### src/rtl/rr_resource_arbiter_pkg.sv
// Shared types and sizing helpers for the round-robin resource arbiter.
package rr_resource_arbiter_pkg;

   typedef enum logic [1:0] {
      ST_IDLE  = 2'd0,
      ST_OFFER = 2'd1,
      ST_BUSY  = 2'd2
   } arb_state_e;

   localparam int DEF_WIDTH = 4;

   // $clog2 that never returns 0, so a 1-entry range still gets a real bit.
   function automatic int clog2_min1(input int value);
      return (value <= 2) ? 1 : $clog2(value);
   endfunction

   localparam int IDX_W = clog2_min1(DEF_WIDTH);

endpackage

### src/rtl/rr_resource_arbiter_mask_select.sv
// Combinational round-robin pick: first set request at or after ptr, as one-hot and index.
module rr_mask_select
   import rr_resource_arbiter_pkg::*;
#(
   parameter int WIDTH   = 4,
   parameter int PTR_W   = clog2_min1(WIDTH)
) (
   input  logic [WIDTH-1:0] req,
   input  logic [PTR_W-1:0] ptr,
   output logic [WIDTH-1:0] win_onehot,
   output logic [PTR_W-1:0] win_idx
);

   logic [2*WIDTH-1:0] rot_dbl;
   logic [2*WIDTH-1:0] back_dbl;
   logic [WIDTH-1:0]   rot;
   logic [WIDTH-1:0]   pick;
   logic [PTR_W-1:0]   pos;

   // Doubling the vector makes the rotation correct for non-power-of-two widths.
   always_comb begin
      rot_dbl    = {req, req} >> ptr;
      rot        = rot_dbl[WIDTH-1:0];
      pick       = rot & (~rot + {{(WIDTH-1){1'b0}}, 1'b1});
      back_dbl   = {pick, pick} << ptr;
      win_onehot = back_dbl[2*WIDTH-1:WIDTH];
   end

   always_comb begin
      win_idx = '0;
      pos     = '0;
      for (int i = 0; i < WIDTH; i++) begin
         pos = PTR_W'(i);
         for (int b = 0; b < PTR_W; b++) begin
            if (pos[b]) win_idx[b] = win_idx[b] | win_onehot[i];
         end
      end
   end

endmodule

### src/rtl/rr_resource_arbiter.sv
// Round-robin arbiter for one shared resource: offer, accept/done hold, timeout release.
module rr_resource_arbiter
   import rr_resource_arbiter_pkg::*;
#(
   parameter int WIDTH    = 4,
   parameter int MAX_HOLD = 64
) (
   input  logic                         iClk,
   input  logic                         iRst,
   input  logic [WIDTH-1:0]             iReq,
   input  logic                         iAccept,
   input  logic                         iDone,
   output logic [WIDTH-1:0]             oGnt,
   output logic [clog2_min1(WIDTH)-1:0] oGntIdx,
   output logic                         oGntValid,
   output logic                         oBusy,
   output logic                         oTimeout
);

   localparam int PTR_W = clog2_min1(WIDTH);
   localparam int CNT_W = clog2_min1(MAX_HOLD + 1);
   localparam logic [CNT_W-1:0] HOLD_LAST = CNT_W'((MAX_HOLD > 0) ? MAX_HOLD - 1 : 0);
   localparam logic [PTR_W-1:0] PTR_LAST  = PTR_W'(WIDTH - 1);

   arb_state_e       state_q, state_d;
   logic [PTR_W-1:0] ptr_q, ptr_d;
   logic [CNT_W-1:0] cnt_q, cnt_d;
   logic [WIDTH-1:0] gnt_q, gnt_d;
   logic [PTR_W-1:0] gnt_idx_q, gnt_idx_d;
   logic             gnt_valid_q, gnt_valid_d;
   logic             busy_q, busy_d;
   logic             timeout_q, timeout_d;

   logic [WIDTH-1:0] win_onehot;
   logic [PTR_W-1:0] win_idx;
   logic             release_now;

   rr_mask_select #(
      .WIDTH (WIDTH),
      .PTR_W (PTR_W)
   ) u_mask_select (
      .req        (iReq),
      .ptr        (ptr_q),
      .win_onehot (win_onehot),
      .win_idx    (win_idx)
   );

   always_comb begin
      state_d     = state_q;
      ptr_d       = ptr_q;
      cnt_d       = cnt_q;
      gnt_d       = gnt_q;
      gnt_idx_d   = gnt_idx_q;
      gnt_valid_d = gnt_valid_q;
      busy_d      = busy_q;
      timeout_d   = 1'b0;
      release_now = 1'b0;

      unique case (state_q)
         ST_IDLE: begin
            if (|iReq) begin
               gnt_d       = win_onehot;
               gnt_idx_d   = win_idx;
               gnt_valid_d = 1'b1;
               state_d     = ST_OFFER;
            end
         end
         ST_OFFER: begin
            // Accept takes precedence over a same-cycle withdrawal.
            if (iAccept) begin
               busy_d  = 1'b1;
               cnt_d   = '0;
               state_d = ST_BUSY;
            end else if (!iReq[gnt_idx_q]) begin
               gnt_d       = '0;
               gnt_idx_d   = '0;
               gnt_valid_d = 1'b0;
               state_d     = ST_IDLE;
            end
         end
         ST_BUSY: begin
            if (cnt_q != {CNT_W{1'b1}}) cnt_d = cnt_q + CNT_W'(1);
            if (iDone) begin
               release_now = 1'b1;
            end else if ((MAX_HOLD != 0) && (cnt_q == HOLD_LAST)) begin
               release_now = 1'b1;
               timeout_d   = 1'b1;
            end
         end
         default: state_d = ST_IDLE;
      endcase

      if (release_now) begin
         ptr_d       = (gnt_idx_q == PTR_LAST) ? '0 : gnt_idx_q + PTR_W'(1);
         gnt_d       = '0;
         gnt_idx_d   = '0;
         gnt_valid_d = 1'b0;
         busy_d      = 1'b0;
         state_d     = ST_IDLE;
      end
   end

   always_ff @(posedge iClk) begin
      if (iRst) begin
         state_q     <= ST_IDLE;
         ptr_q       <= '0;
         cnt_q       <= '0;
         gnt_q       <= '0;
         gnt_idx_q   <= '0;
         gnt_valid_q <= 1'b0;
         busy_q      <= 1'b0;
         timeout_q   <= 1'b0;
      end else begin
         state_q     <= state_d;
         ptr_q       <= ptr_d;
         cnt_q       <= cnt_d;
         gnt_q       <= gnt_d;
         gnt_idx_q   <= gnt_idx_d;
         gnt_valid_q <= gnt_valid_d;
         busy_q      <= busy_d;
         timeout_q   <= timeout_d;
      end
   end

   assign oGnt      = gnt_q;
   assign oGntIdx   = gnt_idx_q;
   assign oGntValid = gnt_valid_q;
   assign oBusy     = busy_q;
   assign oTimeout  = timeout_q;

endmodule

### config.mk
export PLATFORM = ihp-sg13g2
export DESIGN_NAME = rr_resource_arbiter
export DESIGN_NICKNAME = d
export VERILOG_FILES = /design/src/rtl/rr_resource_arbiter_pkg.sv /design/src/rtl/rr_resource_arbiter_mask_select.sv /design/src/rtl/rr_resource_arbiter.sv
export SDC_FILE = /design/constraint.sdc
export NUM_CORES = 1
export LEC_CHECK = 0
export BUFFER_PORTS_ARGS = -buffer_cell sg13g2_buf_4
export CAP_MARGIN = 20
export CORE_UTILIZATION = 42
export DETAILED_ROUTE_END_ITERATION = 8
export HOLD_SLACK_MARGIN = 0.08
export PLACE_DENSITY_LB_ADDON = 0.1
export SYNTH_ARGS = -nofsm -noshare
export SYNTH_HDL_FRONTEND = slang
export SYNTH_SLANG_ARGS = --single-unit
### constraint.sdc
create_clock -name iClk -period 2.4 [get_ports iClk]
set_clock_uncertainty 0.1 [all_clocks]
set_input_delay 0.24 -clock iClk [delete_from_list [all_inputs] [get_ports iClk]]
set_output_delay 0.24 -clock iClk [all_outputs]
set_load 0.005 [all_outputs]
# --- Word level (Yosys, flattened, before mapping) ---
# Cells that the tools add are included.
totals:
  out_inout_bits: 9
  in_bits: 8
  wordCells: 64
  regBits: 20
classes:
  eq_ne: 11
  reduce_logical: 10
  magnitude_cmp: 1
  n_shift: 2
  muxes: 24
  n_bitwise: 5
  n_addsub: 3
ops:
  columns: ["operator", "n"]
  rows:
  - ["$mux 7", 2]
  - ["$pmux 7 s2", 1]
  - ["$mux 2", 6]
  - ["$mux 4", 3]
  - ["$ne 2x2->1 const B", 5]
  - ["$pmux 4 s2", 1]
  - ["$shl 8x2->8", 1]
  - ["$shr 8x2->4", 1]
  - ["$add 7x1->7 const B", 1]
  - ["$eq 7x6->1 const B", 1]
  - ["$mux 1", 7]
  - ["$ne 7x7->1 const B", 1]
  - ["$pmux 2 s3", 1]
  - ["$reduce_and 3->1", 2]
  - ["$add 4x1->4 const B", 1]
  - ["$and 4x4->4", 1]
  - ["$eq 2x2->1 const B", 2]
  - ["$not 4->4", 1]
  - ["$pmux 2 s2", 1]
  - ["$reduce_and 4->1", 1]
  - ["$reduce_bool 2->1", 2]
  - ["$reduce_or 4->1", 1]
  - ["$lt 2x3->1 const B", 1]
  - ["$ne 3x3->1 const B", 1]
  - ["other kinds (10)", 11]

# --- Longest topological paths before layout ---
# Gate-level depths: netlist (run 1).
depth:
  word_depth: 8
  ltp_mapped: 7
  ltp_nobuf: 6

# --- Modules after synthesis ---
# From an unflattened synthesis (run 1), not the netlist that was laid out.
hier_totals:
  hier_cells: 158
  hier_area_um2: 2329.6
by_module_without_submodules:
  columns: ["mod", "n_inst", "seq_area_each_um2", "area_each_um2", "cells_per_inst"]
  rows:
  - ["rr_resource_arbiter", 1, 979.8, 2026.6, 127]
  - ["rr_mask_select", 1, 0.0, 303.0, 31]

# --- Worst setup path before layout (run 1) ---
# Ideal clock, no wire load.
synth_path:
  path_type: "input to register"
  from: "input port iReq[1]"
  to: "register gnt_q[1], in the netlist oGnt[1]"
  slack_ns: 1.257
  stages: 6
  setup_ns: 0.123
  n_path_buf: 1
  required_time_ns: 2.177
  t_arrival_ns: 0.919
  path_cell_list: "buf_2 mux4_1 nor4_1 nor2_2 a22oi_1 a21oi_1"
synth_between:
  elab_chain_cells: 7
  word_cells_on_any_way: 13
  cone_classes: "add/sub (1); eq/ne (2); shift (2); mux (4); bitwise (2); reduce/logical (2)"
synth_lines:
  columns: ["element", "line", "text"]
  rows:
  - ["start, declared", "rr_resource_arbiter.sv:10", "input logic [WIDTH-1:0] iReq,"]
  - ["$shr 8x2->4", "rr_resource_arbiter_mask_select.sv:22", "rot_dbl = {req, req} >> ptr;"]
  - ["$not 4->4", "rr_resource_arbiter_mask_select.sv:24", "pick = rot & (~rot + {{(WIDTH-1){1'b0}}, 1'b1});"]
  - ["$add 4x1->4", "rr_resource_arbiter_mask_select.sv:24", null]
  - ["$and 4x4->4", "rr_resource_arbiter_mask_select.sv:24", null]
  - ["$shl 8x2->8", "rr_resource_arbiter_mask_select.sv:25", "back_dbl = {pick, pick} << ptr;"]
  - ["$mux 4", "rr_resource_arbiter.sv:61", "if (|iReq) begin"]
  - ["$pmux 4 s2", "rr_resource_arbiter.sv:59", "unique case (state_q)"]
  - ["end signal, assigned", "rr_resource_arbiter.sv:117", "gnt_q <= gnt_d;"]
  - ["end, declared", "rr_resource_arbiter.sv:28", "logic [WIDTH-1:0] gnt_q, gnt_d;"]
# Parallel ways exist; a longest one is shown, timed or not. The select of a mux whose other input is x is not followed.
# A chain may end at the register's enable or synchronous reset.

# --- Final worst setup path (run 1) ---
layout_path:
  from: "register cnt_q[1]"
  to: "register gnt_valid_q, in the netlist oGntValid"
layout_between:
  elab_chain_cells: 5
layout_lines:
  columns: ["element", "line", "text"]
  rows:
  - ["start, declared", "rr_resource_arbiter.sv:27", "logic [CNT_W-1:0] cnt_q, cnt_d;"]
  - ["start signal, assigned", "rr_resource_arbiter.sv:116", "cnt_q <= cnt_d;"]
  - ["$eq 7x6->1", "rr_resource_arbiter.sv:85", "end else if ((MAX_HOLD != 0) && (cnt_q == HOLD_LAST)) begin"]
  - ["$mux 1", "rr_resource_arbiter.sv:85", null]
  - ["$mux 1", "rr_resource_arbiter.sv:83", "if (iDone) begin"]
  - ["$mux 1", "rr_resource_arbiter.sv:59", null]
  - ["$reduce_or 2->1 (no line)", null, null]
  - ["end signal, assigned", "rr_resource_arbiter.sv:119", "gnt_valid_q <= gnt_valid_d;"]
  - ["end, declared", "rr_resource_arbiter.sv:30", "logic gnt_valid_q, gnt_valid_d;"]
# Every way passes these cells.

==> results by group, run 1 <==
Worst hold path
  – Type of the worst min-delay path: primary input to register

Global route
  – GR Overflow Total: 0
  – Number of global-route vias before repair: 1052
  – Number of antenna violations at the first check in global routing: 0
  – First-pass GRT wire length: 5990 um
  – Largest net degree at the start of global routing: 9
  – Global-route usage over all layers: 5.009%

STA
  – Final-report setup violation count: 0
  – Worst Setup Slack, final: 1.079 ns
  – Worst-case headroom to the max-slew limit: 88.45%
  – Final period demand of the worst path: 1.321 ns
  – Share of the cycle needed by the critical path after routing: 55.06%
  – Unrepaired setup endpoints after global routing: false
  – Max Clk Rate: 756.8 MHz
  – WHS: 0.09587 ns
  – Number of endpoints with negative hold slack in the final report: 0
  – TNS Setup: 0 ns
  – Worst slew pin tran: 0.2897 ns
  – Final count of pins violating max slew: 0
  – Pins over their fanout limit: 0

Synth
  – Post-Synthesis Mean Instance Area: 15.53 um^2
  – Number of distinct library cells after synthesis: 33
  – Post-synthesis cell type with the largest combined area: dfrbpq_1
  – Cell area after synthesis: 2081 um^2
  – Number of register bits inferred by synthesis: 20
  – Post-synth top area share: 47.08%
  – Largest cells by area after synthesis: dfrbpq_1, nor2_1, a21oi_1
  – Synth warn: 1
  – Number of instances in the synthesized netlist: 134
  – Ys flop type: dfrbpq_1
  – Proportion of synthesized chip area in sequential cells: 47.08%

Critical path
  – Startpoint type of the worst setup path: register
  – Crit path max fanout: 8
  – Classification of the worst setup path: register to register
  – Kind of end point of the critical path: register
  – Arrival time worst endpoint: 1.29 ns
  – Data required time of the worst path: 2.37 ns

Power and ir drop
  – Clock share of power: 20.7%
  – Sequential fraction of design power: 67.8%
  – Sw Share: 17.53%
  – Switching power: 0.1239 mW
  – Relative contribution of combinational cells to total power: 11.5%
  – Leakage dissipation: 152.3 nW
  – Peak VDD IR: 0.001647 V
  – Pint: 0.5830 mW
  – Power per cell area: 279.8 nW/um^2

Status
  – Result of the run: finished, final reports clean

Clock tree
  – Worst-case clock buffer depth: 2
  – Clock Sink Count: 20
  – CTS H-tree lvls: 2
  – Root Buffer Master: buf_4
  – Number of buffers added to fix hold violations after cts: 0
  – CTS tree: done
  – # Post-CTS Setup Buffers: 0
  – Clock Latency Late Sink: 0.19 ns
  – CTS Buf Count: 5
  – Clock slew seen by the registers of the worst setup and hold paths: 0.04 ns
  – PostCTS Resize Cnt: 0

Floorplan
  – Tapcell count: 0
  – I/O Pins: 17
  – Total die area: 11110 um^2
  – Initial cell density of the core: 43.65%
  – Floorplan die width: 105.4 um
  – Die height: 105.4 um
  – Core region area: 4768 um^2
  – Rows: 18

Drt
  – Wire length per cell after detailed routing: 20.15 um
  – DR iter-0 viols: 54
  – Wire length after detailed routing: 3527 um
  – Vias per cell: 5.806
  – Vias: 1016
  – Drt drc: 0
  – Number of nets with antenna violations after detailed routing: 0
  – Number of iterations in the first detailed-routing pass: 4

Place
  – DP Wirelength: 2868 um
  – Placement Setup Slack: 1.069 ns
  – PortBufs: 16
  – Final weighted congestion of routability-driven global placement: 0.4706
  – Number of placed cells counting well taps: 170

Cells and area
  – Final Core Density: 53.01%
  – Final standard cell count with taps included and fillers excluded: 175
  – Area Growth Syn to Fin: 21.45%
  – Total Nets Final: 185
  – Diode insertion count for antenna repair: 0
  – Most frequent cells in the layout: nor2_1, buf_4, dfrbpq_1, tiehi, a21oi_1
  – Share of final-layout standard cells stronger than drive strength 1: 17.71%

Job
  – Max capacitance violation total: 0
## per-stage QoR
stage / instance area, um^2 / total power, mW
2_1_floorplan: 2219 / 0.5306
3_3_place_gp: 2455 / 0.5639
3_5_place_dp: 2455 / 0.5655
4_1_cts: 2527 / 0.7105
5_1_grt: 2527 / 0.7366
6_report: 2527 / 0.7071
## state kept, by name, summed over array words and instances, names as in the netlist
name and count:
oGnt 4, cnt_q 7, oGntIdx 2, oBusy 1, oTimeout 1, ptr_q 2
state_q 2, oGntValid 1
## power groups by stage
| stage | sequential [mW] | combinational [mW] | clock [mW] |
|---|---|---|---|
| finish | 0.479 | 0.0814 | 0.146 |
| global route | 0.480 | 0.0914 | 0.165 |
| CTS | 0.479 | 0.0814 | 0.150 |
| detailed placement | 0.485 | 0.0810 | 0 |
| global placement | 0.484 | 0.0799 | 0 |
| floorplan | 0.482 | 0.0482 | 0 |
## final cells by class
class	instances	area (um^2)
fillers	268	2241
multi-input cells	102	1020
flip-flops and latches	20	979.8
repair buffers	20	261.3
tie cells	20	145.2
clock buffers	5	72.58
inverters	8	48.99
## routing by layer
metal	wire (um)	track usage [%]	vias up	part of all wire [%]
Metal3	1685	8.447	10	48
Metal1	-	-	548	-
Metal4	37	0	0	1.0
Metal5	0	0	-	0
Metal2	1805	12.00	458	51
## critical path, stage by stage (launching register included)
cell,delay [ns]
dfrbpq_1,0.24
and4_2,0.24
nand3_1,0.12
nor2_1,0.08
o21ai_1,0.13
nand2b_2,0.05
buf_1,0.17
nor2_1,0.07
## cells by family after synthesis
logic type	synth area share, %
XOR/XNOR	3.488
AO/OA/AOI/OAI	14.46
other	0.3488
buffers and inverters	3.575
flip-flops	47.08
multiplexers	3.575
AND/OR/NAND/NOR	27.47
## worst paths after layout
path             from         to  slack (ns)  depth (start not counted)
min             iDone   oTimeout         0.1                          2
max reg2reg  cnt_q[1]  oGntValid        1.08                          7
max          cnt_q[1]  oGntValid        1.08                          7
min reg2reg     oBusy      oBusy        0.20                          2
## synth_stat cells (all sizes together) (2+ instances only)
| master | number |
|---|---|
| and3 | 2 |
| nand2 | 11 |
| xnor2 | 2 |
| a21oi | 17 |
| nand2b | 2 |
| xor2 | 3 |
| nor2 | 24 |
| nor2b | 5 |
| buf | 3 |
| nor3 | 3 |
| mux2 | 2 |
| nor4 | 6 |
| inv | 8 |
| nand4 | 2 |
| dfrbpq | 20 |
| o21ai | 7 |
| a22oi | 6 |
| nand3 | 4 |
Note: power is estimated with default switching activity, not from simulation.
==> run 2: changes to the inputs <==
==> constraint.sdc (replaced) <==
create_clock -name iClk -period 1.2 [get_ports iClk]
set_clock_uncertainty 0.1 [all_clocks]
set_input_delay 0.12 -clock iClk [delete_from_list [all_inputs] [get_ports iClk]]
set_output_delay 0.12 -clock iClk [all_outputs]
set_load 0.005 [all_outputs]
==> run 2 against run 1 <==
Register-to-register slack worse by 1.1 ns. Hold slack worse by 0.0038 ns. Maximum frequency is 11% higher. Final cell count up 9.7%. Largest cell class unchanged. Non-clock buffer count is 17 higher. Power up 110%. Core utilization up 5.3 points. Clock power increased by 100%. Wire length rose by 11%. Largest power group unchanged.
==> results by group, run 2 (synthesis gave the netlist of run 1 again) <==
Clock tree
  – Clock Sink Count: 20 (unchanged)
  – CTS Buf Count: 5 (unchanged)
  – Clock slew seen by the registers of the worst setup and hold paths: 0.04 ns (about the same)
  – Clock Latency Late Sink: 0.19 ns (about the same)
  – Worst-case clock buffer depth: 2 (unchanged)
  – CTS H-tree lvls: 2 (unchanged)
  – CTS tree: done
  – Root Buffer Master: buf_4

STA
  – Final count of pins violating max slew: 0 (unchanged)
  – Final-report setup violation count: 0 (unchanged)
  – Pins over their fanout limit: 0 (unchanged)
  – Unrepaired setup endpoints after global routing: true
  – Worst-case headroom to the max-slew limit: 90.75% (+2.3 points)
  – Worst slew pin tran: 0.2320 ns (-0.05767 ns)
  – Share of the cycle needed by the critical path after routing: 98.95% (+44 points)
  – Number of endpoints with negative hold slack in the final report: 0 (unchanged)
  – Final period demand of the worst path: 1.187 ns (-0.1340 ns)
  – Max Clk Rate: 842.2 MHz (+11%)

Cells and area
  – Most common cell after layout, fill and taps aside: buf_4
  – Summed area of non-filler cells in the final layout: 2778 um^2 (+9.9%)
  – Diode insertion count for antenna repair: 0 (unchanged)
  – Total Nets Final: 202 (+9.2%)
  – Most frequent cells in the layout: buf_4, nor2_1, tiehi
  – Number of flip-flops under the largest register name: 7 (unchanged)
  – Area Growth Syn to Fin: 33.48%
  – Final standard cell count with taps included and fillers excluded: 192 (+9.7%)
  – Final Core Density: 58.26% (+5.3 points)
  – Most flop-heavy register: cnt_q
  – Share of final-layout standard cells stronger than drive strength 1: 22.92% (+5.2 points)

Power and ir drop
  – Peak VDD IR: 0.004721 V (+190%)
  – Power per cell area: 522.8 nW/um^2 (+87%)
  – Leakage dissipation: 135.5 nW (-11%)

Critical path
  – Slowest library cell on the worst path: and4_2
  – Kind of end point of the critical path: register
  – Data required time of the worst path: 1.17 ns (-1.20 ns)
  – Arrival time worst endpoint: 1.15 ns (-0.14 ns)
  – Maximum cell stage delay along the critical path: 0.21 ns (-0.03 ns)
  – Worst reg2reg startpoint: cnt_q[0]
  – Classification of the worst setup path: register to register
  – Cell-by-cell listing of the critical path: and4_2 -> nand3_1 -> nor2_1 -> o21ai_1 -> nand2b_2 -> buf_8 -> a21oi_1
  – Setup crit start: cnt_q[0]
  – Startpoint type of the worst setup path: register
  – Crit path max fanout: 7 (-1)

Drt
  – Wire length per cell after detailed routing: 20.30 um (+0.73%)
  – Wire length after detailed routing: 3898 um (+11%)
  – Drt drc: 0 (unchanged)
  – DR iter-0 viols: 37 (-31%)
  – Number of iterations in the first detailed-routing pass: 4 (unchanged)
  – Vias: 1075 (+5.8%)
  – Vias per cell: 5.599 (-3.6%)
  – Number of nets with antenna violations after detailed routing: 0 (unchanged)

Worst hold path
  – Type of the worst min-delay path: primary input to register
  – Origin of the worst min-delay path: iAccept

Floorplan
  – Total die area: 11110 um^2 (unchanged)
  – Rows: 18 (unchanged)
  – Initial cell density of the core: 43.65% (unchanged)
  – Core region area: 4768 um^2 (unchanged)
  – Floorplan die width: 105.4 um (unchanged)
  – Tapcell count: 0 (unchanged)
  – Die height: 105.4 um (unchanged)
  – I/O Pins: 17 (unchanged)

Global route
  – Number of global-route vias before repair: 1181 (+12%)
  – Number of antenna violations at the first check in global routing: 0 (unchanged)
  – GR Overflow Total: 0 (unchanged)
  – First-pass GRT wire length: 6494 um (+8.4%)
  – Global-route usage over all layers: 5.314% (+0.31 points)
  – Largest net degree at the start of global routing: 9 (unchanged)

Place
  – Final weighted congestion of routability-driven global placement: 0.4713 (+0.15%)
  – Instance area at placement: 2553 um^2 (+4.0%)
  – PortBufs: 16 (unchanged)
  – Number of placed cells counting well taps: 179 (+5.3%)
  – DP Wirelength: 2998 um (+4.5%)

Job
  – Max capacitance violation total: 0 (unchanged)

Status
  – Result of the run: finished, final reports clean
==> run 2: cell types whose count changed in the layout (fill, tap and decap cells not counted), sizes merged <==
cell         previous run  this run
dlygate4sd3             0         4
buf                    25        38
==> run 2: final timing paths <==
check | to | slack [ns] | depth (start not counted)
worst max-delay path | oGnt[1] | 0.01 | 7
worst min-delay path | state_q[0] | 0.09 | 4
worst max register to register | oGnt[1] | 0.01 | 7
worst min register to register | oGnt[0] | 0.21 | 2
==> run 2: per-stage QoR <==
stage / hold WS (ns) / setup WS [ns] / setup TNS (ns) / total power [mW]
after detailed placement: 0.1725 / 0.03808 / 0 / 1.143
after global placement: 0.1692 / 0.06676 / 0 / 1.141
after global routing: 0.09278 / -0.02766 / -0.1066 / 1.522
final: 0.09206 / 0.01258 / 0 / 1.452
after floorplan: 0.08030 / 0.06593 / 0 / 1.061
after CTS: 0.08359 / 0.02353 / 0 / 1.450
==> run 2: area by class of cell <==
class / instances / area [um^2]
clock buffer: 5 / 72.58
sequential: 20 / 983.4
fill: 283 / 1990
multi-input combinational: 102 / 1074
tie: 20 / 145.2
timing repair buffer: 37 / 453.6
inverter: 8 / 48.99
==> run 2: where the power goes <==
| part | internal [mW] | switching (mW) |
|---|---|---|
| clock | 0.153 | 0.143 |
| sequential | 0.940 | 0.0149 |
| combinational | 0.0952 | 0.107 |
| total | 1.19 | 0.264 |
==> run 2: critical path: cells and delay by family (launching register included) <==
kind / cells / cell delay [ns]
compound gates: 2 / 0.19
buf+inv: 1 / 0.09
flops: 1 / 0.19
simple gates: 4 / 0.50
==> run 2: metal layers <==
layer	routed length [um]	part of all wire, %	vias to the layer above	global-route usage, %
Metal1	-	-	584	-
Metal2	2010	52	469	12.17
Metal3	1818	47	22	9.378
Metal4	70	1.8	0	0
Metal5	0	0	-	0
==> run 2: timing repair <==
action	in CTS	in global routing
endpoints found under the hold margin	9	0
resized for setup	0	11
hold buffers	4	0
setup endpoints to repair	0	12
setup buffers	0	4
==> run 3: changes to the inputs <==
--- a/config.mk
+++ b/config.mk
@@ -10,7 +10,7 @@
 export CORE_UTILIZATION = 42
 export DETAILED_ROUTE_END_ITERATION = 8
 export HOLD_SLACK_MARGIN = 0.08
-export PLACE_DENSITY_LB_ADDON = 0.1
+export PLACE_DENSITY = 0.74
 export SYNTH_ARGS = -nofsm -noshare
 export SYNTH_HDL_FRONTEND = slang
 export SYNTH_SLANG_ARGS = --single-unit
==> run 3 against run 2 <==
Sequential share of layout area rose by 0.38 points. Sequential cell count did not move. Sequential power barely moved. Count of clock-buffer cells in the layout did not move. Combinational power barely moved. Global-route usage fell by 0.42 points. Critical path type unchanged. Via count rose by 0.93%. Critical path depth fell by 1. Final cell count fell by 1.6%. Die area did not move. Critical endpoint is now ptr_q[0]. Non-clock buffer count fell by 3. Maximum frequency rose by 2.9%.
==> results by group, run 3 (synthesis gave the netlist of run 1 again) <==
Clock tree
  – CTS Buf Count: 5 (unchanged)
  – Clock slew seen by the registers of the worst setup and hold paths: 0.04 ns (about the same)
  – CTS tree: done
  – CTS H-tree lvls: 2 (unchanged)
  – Clock Sink Count: 20 (unchanged)
  – Worst-case clock buffer depth: 2 (unchanged)
  – Root Buffer Master: buf_4
  – Clock Latency Late Sink: 0.19 ns (about the same)

STA
  – Final period demand of the worst path: 1.154 ns (-0.03297 ns)
  – Final count of pins violating max slew: 0 (unchanged)
  – Worst Setup Slack, final: 0.04555 ns (+0.03297 ns)
  – Worst-case headroom to the max-slew limit: 91.90% (+1.2 points)
  – Worst slew pin tran: 0.2031 ns (-0.02891 ns)
  – Max Clk Rate: 866.2 MHz (+2.9%)
  – Final-report setup violation count: 0 (unchanged)
  – Share of the cycle needed by the critical path after routing: 96.20% (-2.7 points)
  – Unrepaired setup endpoints after global routing: true
  – Number of endpoints with negative hold slack in the final report: 0 (unchanged)
  – Pins over their fanout limit: 0 (unchanged)

Place
  – Placement Setup Slack: 0.06440 ns (+0.02632 ns)
  – DP Wirelength: 2882 um (-3.9%)
  – Final weighted congestion of routability-driven global placement: 0.4516 (-4.2%)
  – Instance area at placement: 2509 um^2 (-1.7%)
  – PortBufs: 16 (unchanged)

Floorplan
  – I/O Pins: 17 (unchanged)
  – Floorplan die width: 105.4 um (unchanged)
  – Tapcell count: 0 (unchanged)
  – Initial cell density of the core: 43.65% (unchanged)
  – Rows: 18 (unchanged)
  – Die height: 105.4 um (unchanged)
  – Total die area: 11110 um^2 (unchanged)
  – Core region area: 4768 um^2 (unchanged)

Cells and area
  – Summed area of non-filler cells in the final layout: 2743 um^2 (-1.2%)
  – Most frequent cells in the layout: buf_4, tiehi, nor2_1, dfrbpq_1, a21oi_1
  – Most common cell after layout, fill and taps aside: buf_4
  – Area Growth Syn to Fin: 31.82%
  – Most flop-heavy register: cnt_q
  – Diode insertion count for antenna repair: 0 (unchanged)
  – Share of final-layout standard cells stronger than drive strength 1: 22.22% (-0.69 points)
  – Number of flip-flops under the largest register name: 7 (unchanged)
  – Total Nets Final: 199 (-1.5%)

Global route
  – Number of global-route vias before repair: 995 (-16%)
  – Number of antenna violations at the first check in global routing: 0 (unchanged)
  – GR Overflow Total: 0 (unchanged)
  – First-pass GRT wire length: 5918 um (-8.9%)
  – Global-route usage over all layers: 4.895% (-0.42 points)
  – Largest net degree at the start of global routing: 9 (unchanged)

Drt
  – Drt drc: 0 (unchanged)
  – Metal2 Routed Length: 2160 um (+7.5%)
  – Wire length after detailed routing: 3918 um (+0.51%)
  – Wire length per cell after detailed routing: 20.73 um (+2.1%)
  – Number of nets with antenna violations after detailed routing: 0 (unchanged)
  – Total length of routed Metal4 wires: 202 um (+190%)
  – DR iter-0 viols: 105 (+180%)
  – Vias: 1085 (+0.93%)
  – Metal3 wire length: 1555 um (-14%)
  – Number of iterations in the first detailed-routing pass: 4 (unchanged)
  – Vias per cell: 5.741 (+2.5%)

Status
  – Result of the run: finished, final reports clean

Critical path
  – Classification of the worst setup path: register to register
  – Cell family with most CP delay: simple AND/OR/NAND/NOR gates
  – Slowest library cell on the worst path: and4_2
  – Cell-by-cell listing of the critical path: and4_2 -> nand3_1 -> nor2_1 -> o21ai_1 -> mux2_1 -> nor2_2
  – Startpoint type of the worst setup path: register
  – Maximum cell stage delay along the critical path: 0.22 ns (about the same)
  – Crit path max fanout: 5 (-2)
  – Arrival time worst endpoint: 1.12 ns (-0.03 ns)
  – Setup slack of the worst register-to-register path: 0.05 ns (+0.03 ns)
  – Worst Path Buf+Inv: 0 (-1)
  – Stages on the worst setup path: 6 (-1)
  – Kind of end point of the critical path: register
  – Worst Reg-to-Reg Cells: 6 (-1)
  – Data required time of the worst path: 1.17 ns (about the same)

Power and ir drop
  – Peak VDD IR: 0.007067 V (+50%)
  – Power per cell area: 527.4 nW/um^2 (+0.89%)
  – Leakage dissipation: 143.4 nW (+5.9%)

Job
  – Max capacitance violation total: 0 (unchanged)

Worst hold path
  – Cell count of the worst hold path: 4 (unchanged)
  – Type of the worst min-delay path: primary input to register
[run 3: changes by cell type in the layout (fill, tap and decap cells not counted), sizes merged]
cell,delta
buf,-4
dlygate4sd3,+1
[run 3: worst paths after layout]
path	endpoint	startpoint
max	ptr_q[0]	cnt_q[0]
min reg2reg	oGnt[0]	oGnt[0]
min	oGnt[2]	iReq[1]
max reg2reg	ptr_q[0]	cnt_q[0]
[run 3: layout make-up]
cell class | instances | area, um^2
fillers | 257 | 2025
repair buffers | 34 | 426.4
flip-flops and latches | 20 | 981.6
clock buffers | 5 | 72.58
multi-input cells | 102 | 1069
tie cells | 20 | 145.2
inverters | 8 | 48.99
[run 3: timing repair]
action,CTS,global route
endpoints found under the hold margin,9,0
setup buffers,0,4
setup endpoints to repair,0,11
resized for setup,0,9
hold buffers,5,0
[run 3: stage by stage]
step                power [mW]  setup TNS (ns)  instances  hold slack [ns]  utilization, %
floorplan                1.061               0        153          0.08030               -
global placement         1.133               0        175           0.1713           52.63
detailed placement       1.138               0        175           0.1760           52.63
CTS                      1.443               0        185           0.1567           55.86
global route             1.511         -0.1282        189           0.1611           57.53
finish                   1.447               0        189           0.1672           57.53
[run 3: worst reg2reg max path, stage delays in order (launching register included)]
cell	delay (ns)
dfrbpq_1	0.19
and4_2	0.22
nand3_1	0.12
nor2_1	0.08
o21ai_1	0.13
mux2_1	0.16
nor2_2	0.04
[run 3: routing by layer]
metal | share of wire [%] | vias to the layer above | GRT usage, %
Metal2 | 55 | 466 | 14.12
Metal4 | 5.2 | 0 | 0
Metal3 | 40 | 40 | 6.452
Metal5 | 0 | - | 0
Metal1 | - | 579 | -
[run 3: where the power goes]
| part | switching (mW) | internal (mW) |
|---|---|---|
| Sequential | 0.0166 | 0.940 |
| Combinational | 0.106 | 0.0951 |
| Clock | 0.137 | 0.153 |
| Total | 0.259 | 1.19 |
